[src/rtl/stream_mux_4to1.sv]
// Four-to-one valid/ready stream multiplexer. Round-robin arbitration between packets;
// a packet holds its channel until its last beat. Each beat is tagged with its source index.
module stream_mux_4to1 #(
  parameter int WIDTH = 8
) (
  input  logic               clk,
  input  logic               rst,
  input  logic [3:0]         in_valid,
  input  logic [4*WIDTH-1:0] in_data,
  input  logic [3:0]         in_last,
  output logic [3:0]         in_ready,
  output logic               out_valid,
  output logic [WIDTH-1:0]   out_data,
  output logic               out_last,
  output logic [1:0]         out_sel,
  input  logic               out_ready
);

  typedef enum logic [0:0] {
    ST_IDLE   = 1'b0,
    ST_LOCKED = 1'b1
  } state_t;

  state_t             state_q, state_d;
  logic [1:0]         ptr_q, ptr_d;
  logic [1:0]         lock_ch_q, lock_ch_d;
  logic               out_valid_q, out_valid_d;
  logic [WIDTH-1:0]   out_data_q, out_data_d;
  logic               out_last_q, out_last_d;
  logic [1:0]         out_sel_q, out_sel_d;

  logic               load_en_s;
  logic [2:0]         pick_s;
  logic [3:0]         grant_s;
  logic [1:0]         gidx_s;
  logic               accept_s;

  // Returns {found, index}; the search starts after p, so p itself has lowest priority.
  function automatic logic [2:0] rr_pick(input logic [3:0] v, input logic [1:0] p);
    logic [2:0] res;
    logic [1:0] c;
    res = 3'b000;
    for (int k = 4; k >= 1; k--) begin
      c = p + 2'(k);
      if (v[c]) begin
        res = {1'b1, c};
      end
    end
    return res;
  endfunction

  // Arbitration: grant selection and per-channel ready.
  always_comb begin
    load_en_s = !out_valid_q || out_ready;
    pick_s    = rr_pick(in_valid, ptr_q);
    grant_s   = 4'b0000;
    gidx_s    = 2'd0;
    case (state_q)
      ST_IDLE: begin
        if (pick_s[2]) begin
          grant_s = 4'b0001 << pick_s[1:0];
          gidx_s  = pick_s[1:0];
        end else begin
          grant_s = 4'b0000;
        end
      end
      ST_LOCKED: begin
        if (in_valid[lock_ch_q]) begin
          grant_s = 4'b0001 << lock_ch_q;
          gidx_s  = lock_ch_q;
        end else begin
          grant_s = 4'b0000;
        end
      end
      default: begin
        grant_s = 4'b0000;
      end
    endcase
    if (load_en_s && !rst) begin
      in_ready = grant_s;
    end else begin
      in_ready = 4'b0000;
    end
    accept_s = |in_ready;
  end

  // Next-state: load an accepted beat, or drain the output register.
  always_comb begin
    state_d     = state_q;
    ptr_d       = ptr_q;
    lock_ch_d   = lock_ch_q;
    out_valid_d = out_valid_q;
    out_data_d  = out_data_q;
    out_last_d  = out_last_q;
    out_sel_d   = out_sel_q;
    if (accept_s) begin
      out_valid_d = 1'b1;
      out_data_d  = in_data[int'(gidx_s)*WIDTH +: WIDTH];
      out_last_d  = in_last[gidx_s];
      out_sel_d   = gidx_s;
      ptr_d       = gidx_s;
      lock_ch_d   = gidx_s;
      if (in_last[gidx_s]) begin
        state_d = ST_IDLE;
      end else begin
        state_d = ST_LOCKED;
      end
    end else if (out_ready) begin
      out_valid_d = 1'b0;
    end else begin
      out_valid_d = out_valid_q;
    end
  end

  // State and output registers.
  always_ff @(posedge clk) begin
    if (rst) begin
      state_q     <= ST_IDLE;
      ptr_q       <= 2'd3;
      lock_ch_q   <= 2'd0;
      out_valid_q <= 1'b0;
      out_data_q  <= '0;
      out_last_q  <= 1'b0;
      out_sel_q   <= 2'd0;
    end else begin
      state_q     <= state_d;
      ptr_q       <= ptr_d;
      lock_ch_q   <= lock_ch_d;
      out_valid_q <= out_valid_d;
      out_data_q  <= out_data_d;
      out_last_q  <= out_last_d;
      out_sel_q   <= out_sel_d;
    end
  end

  assign out_valid = out_valid_q;
  assign out_data  = out_data_q;
  assign out_last  = out_last_q;
  assign out_sel   = out_sel_q;

endmodule

[config.mk]
export PLATFORM = asap7
export DESIGN_NAME = stream_mux_4to1
export DESIGN_NICKNAME = d
export VERILOG_FILES = /design/src/rtl/stream_mux_4to1.sv
export SDC_FILE = /design/constraint.sdc
export NUM_CORES = 1
export LEC_CHECK = 0
export ABC_AREA = 1
export BUFFER_PORTS_ARGS = -buffer_cell BUFx2_ASAP7_75t_R
export CORE_UTILIZATION = 59
export CORNER = TC
export DETAILED_ROUTE_END_ITERATION = 12
export PLACE_DENSITY = 0.86
export SYNTH_ARGS = -nofsm -noshare
export SYNTH_HDL_FRONTEND = slang
export SYNTH_SLANG_ARGS = --single-unit
[constraint.sdc]
# times in ps, capacitances in fF
create_clock -name clk -period 850 [get_ports clk]
set_input_delay 85 -clock clk [delete_from_list [all_inputs] [get_ports clk]]
set_output_delay 85 -clock clk [all_outputs]
set_load 0.5 [all_outputs]
Yosys cells after proc, flatten, opt, wreduce, memory -nomap -nowiden
Index checks and enable logic that the tools add are counted.
{"block": "totals", "out_inout_bits": 16, "regBits": 15, "word_cells": 51, "input_bits": 43}
{"block": "classes", "addsub": 3, "muxes": 26, "shifts": 3, "reduce_logical": 6, "order_cmp": 6, "bitwise": 1}
{"cell": "$shiftx A32 B6 Y8", "count": 1}
{"cell": "$lt A2 B3 Y1 const B", "count": 6}
{"cell": "$bmux W1 S2", "count": 6}
{"cell": "$mux W3", "count": 4}
{"cell": "$mux W4", "count": 3}
{"cell": "$mux W1", "count": 9}
{"cell": "$pmux W4 S2", "count": 1}
{"cell": "$shl A1 B2 Y4 const A", "count": 2}
{"cell": "$add A2 B2 Y2 const B", "count": 2}
{"cell": "$mux W2", "count": 2}
{"cell": "$pmux W2 S2", "count": 1}
{"cell": "$reduce_or A4 Y1", "count": 1}
{"cell": "$add A2 B1 Y2 const B", "count": 1}
{"cell": "$logic_not A1 Y1", "count": 2}
{"cell": "$reduce_bool A2 Y1", "count": 1}
{"cell": "$logic_and A1 B1 Y1", "count": 1}
{"cell": "$logic_or A1 B1 Y1", "count": 1}
{"cell": "$not A1 Y1", "count": 1}

Depth between registers and ports, before layout
Gate-level depths: netlist of the first run.
{"block": "depth", "depth_word": 12, "depth_mapped": 15, "mapped_depth_nobuf": 15}

Least setup slack after synthesis of the first run
OpenSTA, ideal clock, no wires.
{"block": "synth_path", "path_kind": "reg-to-reg", "startpoint": "register ptr_q[0]", "endpoint": "register out_data_q[5], in the netlist out_data[5]", "required_time_ps": 828.5, "setup_slack_ps": 475.6, "arrival_time_ps": 352.9, "setup_ps": 21.5, "path_stages_with_launch": 15, "n_path_buf": 3, "path_cell_list": "DFFHQNx1 > BUFx6f > AND2x2 > OAI21x1 > AND2x2 > AOI21x1 > NAND2x1 > AOI21x1 > BUFx3 > BUFx3 > NOR3x1 > OAI21x1 > NAND2x1 > NAND2x1 > AOI21x1"}
{"block": "synth_between", "elab_chain_cells": 11}
{"item": "start: declaration", "line_no": "25", "source": "logic [1:0] ptr_q, ptr_d;"}
{"item": "start signal: assignment", "line_no": "127", "source": "ptr_q <= ptr_d;"}
{"item": "$add A2 B2 Y2 or $bmux W1 S2 (tied branches)", "line_no": "44, 45"}
{"item": "$bmux W1 S2 or $mux W1 (tied branches)", "line_no": "45", "source": "if (v[c]) begin"}
{"item": "$mux W1 (not written as such) or $mux W3 (tied branches)", "line_no": "45"}
{"item": "$mux W3 (2 in series)", "line_no": "45"}
{"item": "$mux W3 (*)", "line_no": "45"}
{"item": "branches (longest 5 deep; another with $shiftx A32 B6 Y8)"}
{"item": "end signal: assignment", "line_no": "130", "source": "out_data_q <= out_data_d;"}
{"item": "end: declaration", "line_no": "28", "source": "logic [WIDTH-1:0] out_data_q, out_data_d;"}
Mark *: on every way between the ends. The select of a mux whose other input is x is not followed.
A chain may end at the register's enable or synchronous reset.

Worst setup path in the final report of the first run
{"block": "layout_path", "startpoint": "register ptr_q[0]", "endpoint": "register state_q"}
{"block": "layout_between", "elab_chain_cells": 11}
{"item": "$add A2 B2 Y2 or $bmux W1 S2 (tied branches)", "line_no": "44, 45"}
{"item": "$bmux W1 S2 or $mux W1 (tied branches)", "line_no": "45"}
{"item": "$mux W1 (not written as such) or $mux W3 (tied branches)", "line_no": "45"}
{"item": "$mux W3 (2 in series)", "line_no": "45"}
{"item": "$mux W3 (*)", "line_no": "45"}
{"item": "$mux W2 or $shl A1 B2 Y4 (tied branches)", "line_no": "60, 61"}
{"item": "$pmux W2 S2 or $mux W4 (tied branches)", "line_no": "58, 60"}
{"item": "$bmux W1 S2 or $pmux W4 S2 (tied branches)", "line_no": "103, 58"}
{"item": "$mux W1 (not written as such) or $mux W4 (tied branches)", "line_no": "103, 79"}
{"item": "$mux W1 or $reduce_or A4 Y1 (tied branches)", "line_no": "103, 84"}
{"item": "end signal: assignment", "line_no": "126", "source": "state_q <= state_d;"}
{"item": "end: declaration", "line_no": "24", "source": "state_t state_q, state_d;"}
Every way passes the cells marked *; elsewhere a longest branch is shown, timed or not. The select of a mux whose other input is x is not followed.

==> results of run 1 <==
[stage by stage]
| step | area, um^2 | worst slack, ps |
|---|---|---|
| 3_3_place_gp | 33.1 | 245 |
| 6_report | 33.6 | 231 |
| 2_1_floorplan | 28.7 | 476 |
| 3_5_place_dp | 33.3 | 233 |
| 5_1_grt | 33.6 | 205 |
| 4_1_cts | 33.6 | 235 |
[cell usage in the layout, fill, tap and decap left out, types with 4 or more instances in the layout]
cell	instances
INVx1	61
DFFHQNx1	15
AO21x1	4
NAND3x1	10
NAND2x2	4
NOR2x1	17
BUFx2	62
AND2x2	10
NOR3x1	18
NAND2x1	29
OAI21x1	36
AOI21x1	33
[per-layer routing]
metal / wire (um) / GRT usage (%) / up-vias
M3: 257 / 17.5 / 132
M6: 0 / 0 / 0
M7: 0 / 0 / -
M1: - / - / 932
M5: 36 / 3.30 / 0
M4: 54 / 2.20 / 40
M2: 198 / 18.5 / 1137
[Yosys cell counts]
cell,count
OAI21x1,36
NOR2x1,17
XNOR2x2,1
AND2x2,10
AND2x4,2
NAND3x2,1
AND4x1,1
BUFx2,6
AO21x1,4
AOI21x1,33
OA21x2,1
NAND2x1,29
NOR3x1,18
AOI211x1,2
INVx1,61
INVx4,1
OR4x1,2
DFFHQNx1,15
AND3x1,1
XOR2x2,1
NAND2x2,4
BUFx6f,3
NAND3x1,10
BUFx5,1
BUFx3,4
INVx2,2
[power breakdown]
group          internal, mW  switching [mW]
clock network       0.00479         0.00649
registers            0.0391         0.00747
logic                0.0829           0.147
total                 0.127           0.161
[cell type report]
cell class,count,area (um^2),share of cell area [%]
Sequential cell,15,4.37,13.0
Inverter,64,2.87,8.54
Clock buffer,4,0.292,0.867
Tap cell,50,1.46,4.33
Multi-Input combinational cell,173,20.1,59.8
Timing Repair Buffer,60,4.52,13.4
[flip-flops by register name, summed over array words and instances (netlist names)]
signal / cells
out_last: 1
ptr_q: 2
out_data: 8
state_q: 1
out_valid: 1
out_sel: 2
[critical path, delay by kind of cell (launching register included)]
family                 cells  cell delay (ps)
flip-flops                 1              115
AO/OA/AOI/OAI              5              255
AND/OR/NAND/NOR            6              179
buffers and inverters      2               53
[kinds of logic (layout without fill, tap and decap cells)]
logic type,count (synthesis),after routing,synth area share (%)
compound gates,76,76,30.8
xor+xnor,2,2,1.12
buf+inv,78,128,14.7
flops,15,15,15.2
simple gates,95,95,38.1
[worst paths after layout]
check | startpoint | to | depth (start not counted)
max | ptr_q[0] | state_q | 13
min reg2reg | out_data[2] | out_data[2] | 3
max reg2reg | ptr_q[0] | state_q | 13
min | out_ready | out_valid | 3
==> results.py, run 1 <==
metrics = {
    "die": {
        "die_area_um2": 80.6,
        "start_util_pct": 61.5,
        "rows": 25,
        "core-area_um2": 46.7,
        "ios": 59,
        "dieWidth_um": 8.98,
        "chipHeight_um": 8.98,
    },
    "drt": {
        "wl_um": 546,
        "viasPerCell": 6.12,
        "drc_errors": 0,
        "wl_per_cell_um": 1.49,
        "firstDrtPassIters": 3,
        "num_vias": 2241,
        "drtIter0Drc": 10,
        "ant_nets": 0,
    },
    "placement": {
        "gp_congestion": 0.515,
        "dp.final_hpwl_um": 459,
        "io_buffers": 58,
        "placed_cells": 362,
    },
    "cts": {
        "ctsResizeCount": 0,
        "cts.clk_slew.worst_paths_ps": 27,
        "cts_hold_buffers": 0,
        "clock_latency_ps": 43,
        "cts_tree": "done",
        "cts_buffers": 3,
        "cts_setup_buffers": 0,
        "clockBufferDepth": 2,
        "cts_root_buf": "BUFx2",
        "clkSinkCount": 15,
        "cts_max_level": 1,
    },
    "worst_setup_path": {
        "crit_top_cell": "OAI21x1",
        "start_kind": "register",
        "worstSetupPathType": "register to register",
        "rrSetupSlack_ps": 231,
        "path_cells": "INVx2, AND2x2, OAI21x1, NAND2x2, AOI21x1, NOR2x1, OAI21x1, OAI21x1, OAI21x1, NAND2x2, NAND2x1, INVx1, NOR2x1",
        "cp.required_ps": 884,
        "slowest_stage": "DFFHQNx1",
        "critPathMaxFanout": 20,
        "slowest_delay_ps": 115,
        "critPathArrivalTime_ps": 653,
        "cp-end-kind": "register",
    },
    "cells_and_area": {
        "final_util_pct": 72.1,
        "n_fill_cell": 245,
        "syn_to_final_growth_pct": 17.2,
        "layout.nets": 360,
        "diodes": 0,
        "instances_no_fill": 366,
        "drive_gt1_share_pct": 27.5,
    },
    "logic_synthesis": {
        "syn_area_per_cell_um2": 0.108,
        "synth_warnings": 1,
        "synth_seq_cells": 15,
        "synth_top_area_cell": "DFFHQNx1",
        "ys_seq_area_share_pct": 15.2,
        "synth_nets": 309,
        "synth_cell_types": 26,
        "netlist_top_cells_area": "DFFHQNx1 (15%), OAI21x1 (15%), AOI21x1 (13%), NOR3x1 (10%), INVx1 (9.3%)",
        "netlist_area_um2": 28.7,
        "netlist.area_leader.share_pct": 15.2,
        "syn_inst": 266,
    },
    "timing": {
        "finalCriticalPeriod_ps": 619,
        "fin_crit_sh_pct": 72.9,
        "slew_violations": 0,
        "max_freq_mhz": 1610,
        "rsz0062_at_grt": "false",
        "hold_viol_final": 0,
        "whs_ps": 72.0,
        "tightest_slew_ps": 208,
        "finClkSkew_ps": 3.13,
        "fin_setup_tns_ps": 0,
        "setup_viol": 0,
        "slew_headroom_pct": 35.0,
    },
    "status": {
        "status": "complete, no violations",
    },
    "worst_hold_path": {
        "hp-class": "input pin to register",
    },
    "global_routing": {
        "grtUsageTotal_pct": 8.58,
        "grt_overflow": 0,
        "grt_pass1_wl_um": 893,
        "grt_max_degree": 23,
        "first_global_vias": 2191,
    },
    "power": {
        "p_leak_nw": 25.2,
        "ir_worst_vdd_uv": 2230,
        "power_density_nw_per_um2": 8570,
        "total_power_mw": 0.288,
    },
    "job": {
        "max_cap_viol_count": 0,
    },
}
(Power assumes the default switching activity.)
==> run 2, diff against run 1 <==
- CORE_UTILIZATION: 59 -> 49
- PLACE_DENSITY: 0.86 -> 0.76
- clock period: 850 -> 510 ps (I/O delays scaled with it)
==> run 2 against run 1 <==
Critical path depth down 2. Clock skew down 0.37 ps. Die area up 16%. Sequential share of layout area down 0.28 points. Core utilization down 12 points. Global-route usage down 0.82 points. Count of clock-buffer cells in the layout unchanged.
==> results.py, run 2 (same netlist as run 1, synthesis figures left out) <==
metrics = {
    "worst_setup_path": {
        "critPathArrivalTime_ps": 374,
        "crit-reg2reg-launch": "ptr_q[0]",
        "rr_worst_depth": 13,
        "critPathMaxFanout": 9,
        "slowest_stage": "DFFHQNx1",
        "start_kind": "register",
        "rrSetupSlack_ps": 89,
        "r2r_end": "out_data[5]",
        "slowest_delay_ps": 79,
        "cp.required_ps": 459,
        "path_cells": "BUFx3, AND2x2, OAI21x1, AND2x2, OAI21x1, NAND2x2, INVx2, NAND2x2, OAI21x1, AND2x2, BUFx2",
        "crit_family": "simple AND/OR/NAND/NOR gates",
        "path_buf_inv": 3,
        "worstSetupPathType": "register to output port",
        "cp-end-kind": "output port",
    },
    "timing": {
        "tightest_slew_ps": 206,
        "fin_setup_tns_ps": 0,
        "hold_viol_final": 0,
        "finClkSkew_ps": 2.76,
        "fin_crit_sh_pct": 83.3,
        "setup_viol": 0,
        "finalCriticalPeriod_ps": 425,
        "slew_violations": 0,
        "timing.final.ws_setup_ps": 85.0,
        "max_freq_mhz": 2350,
        "rsz0062_at_grt": "false",
        "slew_headroom_pct": 35.7,
    },
    "placement": {
        "io_buffers": 58,
        "dp_slack_ps": 93.7,
        "dp.final_hpwl_um": 477,
        "gp_congestion": 0.568,
    },
    "drt": {
        "ant_nets": 0,
        "wl_um": 563,
        "drtIter0Drc": 30,
        "viasPerCell": 5.83,
        "drc_errors": 0,
        "wl_per_cell_um": 1.49,
        "num_vias": 2199,
        "firstDrtPassIters": 2,
    },
    "cts": {
        "cts_tree": "done",
        "cts_max_level": 1,
        "cts.clk_slew.worst_paths_ps": 27,
        "clockBufferDepth": 2,
        "cts_root_buf": "BUFx2",
        "cts_buffers": 3,
        "ctsResizeCount": 0,
        "cts_hold_buffers": 0,
        "clkSinkCount": 15,
        "cts_setup_buffers": 0,
        "clock_latency_ps": 44,
    },
    "worst_hold_path": {
        "hp-start": "out_ready",
        "hold_end": "out_valid",
        "whs_path_depth": 3,
        "hp-class": "input pin to register",
    },
    "die": {
        "start_util_pct": 49.9,
        "rows": 28,
        "die_area_um2": 93.2,
        "core-area_um2": 57.6,
        "ios": 59,
        "dieWidth_um": 9.65,
        "chipHeight_um": 9.65,
    },
    "global_routing": {
        "grt_overflow": 0,
        "first_global_vias": 2174,
        "grt_max_degree": 23,
        "grt_pass1_wl_um": 917,
        "grtUsageTotal_pct": 7.75,
    },
    "power": {
        "combPwrFrac_pct": 79.7,
        "ir_worst_vdd_uv": 4050,
        "seq_power_share_pct": 15.1,
        "p_clk_share_pct": 5.2,
        "switching_share_pct": 55.3,
        "power_density_nw_per_um2": 14400,
        "p_sw_mw": 0.273,
        "p_int_mw": 0.221,
        "p_leak_nw": 26.2,
    },
    "cells_and_area": {
        "largest_reg_flops": 8,
        "layout.nets": 365,
        "diodes": 0,
        "final_cell_mix": "INVx1 (61), BUFx2 (61), OAI21x1 (36), AOI21x1 (33), NAND2x1 (29)",
        "drive_gt1_share_pct": 28.7,
        "syn_to_final_growth_pct": 19.8,
    },
    "status": {
        "status": "complete, no violations",
    },
    "job": {
        "max_cap_viol_count": 0,
    },
}
## run 2: cell count changes in the layout (fill, tap and decap cells not counted), sizes merged
cell,delta
BUF,+5
## run 2: worst max path at each step
| stage | from | cells past startpoint | slack [ps] | to |
|---|---|---|---|---|
| 6_report | ptr_q[0] | 11 | 85 | in_ready[2] |
| 5_1_grt | ptr_q[0] | 11 | 72 | in_ready[2] |
| 4_1_cts | ptr_q[0] | 11 | 83 | in_ready[2] |
| 3_5_place_dp | ptr_q[0] | 13 | 94 | out_data[5] |
| 3_3_place_gp | ptr_q[0] | 14 | 100 | out_last |
| 2_1_floorplan | ptr_q[0] | 14 | 136 | out_data[5] |
## run 2: per-stage QoR
stage                     area [um^2]  cells  hold WS, ps  total power [mW]  util (%)
after floorplan                  28.7    266         70.5             0.423         -
after global placement           34.0    373         76.0             0.468      59.0
after detailed placement         34.0    373         76.7             0.470      59.0
after CTS                        34.4    377         35.2             0.496      59.7
after global routing             34.4    377         35.5             0.516      59.7
final                            34.4    377         36.3             0.494      59.7
## run 2: power groups by stage
| stage | clock (mW) | sequential (mW) | combinational [mW] |
|---|---|---|---|
| 3_5_place_dp | 0 | 0.0766 | 0.394 |
| 3_3_place_gp | 0 | 0.0764 | 0.391 |
| 4_1_cts | 0.0262 | 0.0747 | 0.395 |
| 5_1_grt | 0.0270 | 0.0755 | 0.413 |
| 2_1_floorplan | 0 | 0.0754 | 0.348 |
| 6_report | 0.0258 | 0.0746 | 0.394 |
## run 2: cell type report
type | instances | area, um^2
clock buffers | 4 | 0.423
fillers | 332 | 23.2
inverters | 64 | 2.87
multi-input cells | 173 | 20.1
flip-flops and latches | 15 | 4.37
well taps | 56 | 1.63
repair buffers | 65 | 4.96
## run 2: layer usage
metal | vias up | GRT usage, % | routed length [um]
M6 | 0 | 0 | 0
M2 | 1117 | 17.1 | 212
M7 | - | 0 | 0
M1 | 942 | - | -
M4 | 41 | 2.04 | 52
M5 | 0 | 2.93 | 35
M3 | 99 | 15.5 | 263
## run 2: worst min-delay path, delay by kind of cell
kind | cells | cell delay [ps]
compound gates | 1 | 23
simple gates | 1 | 9
buf+inv | 1 | 14
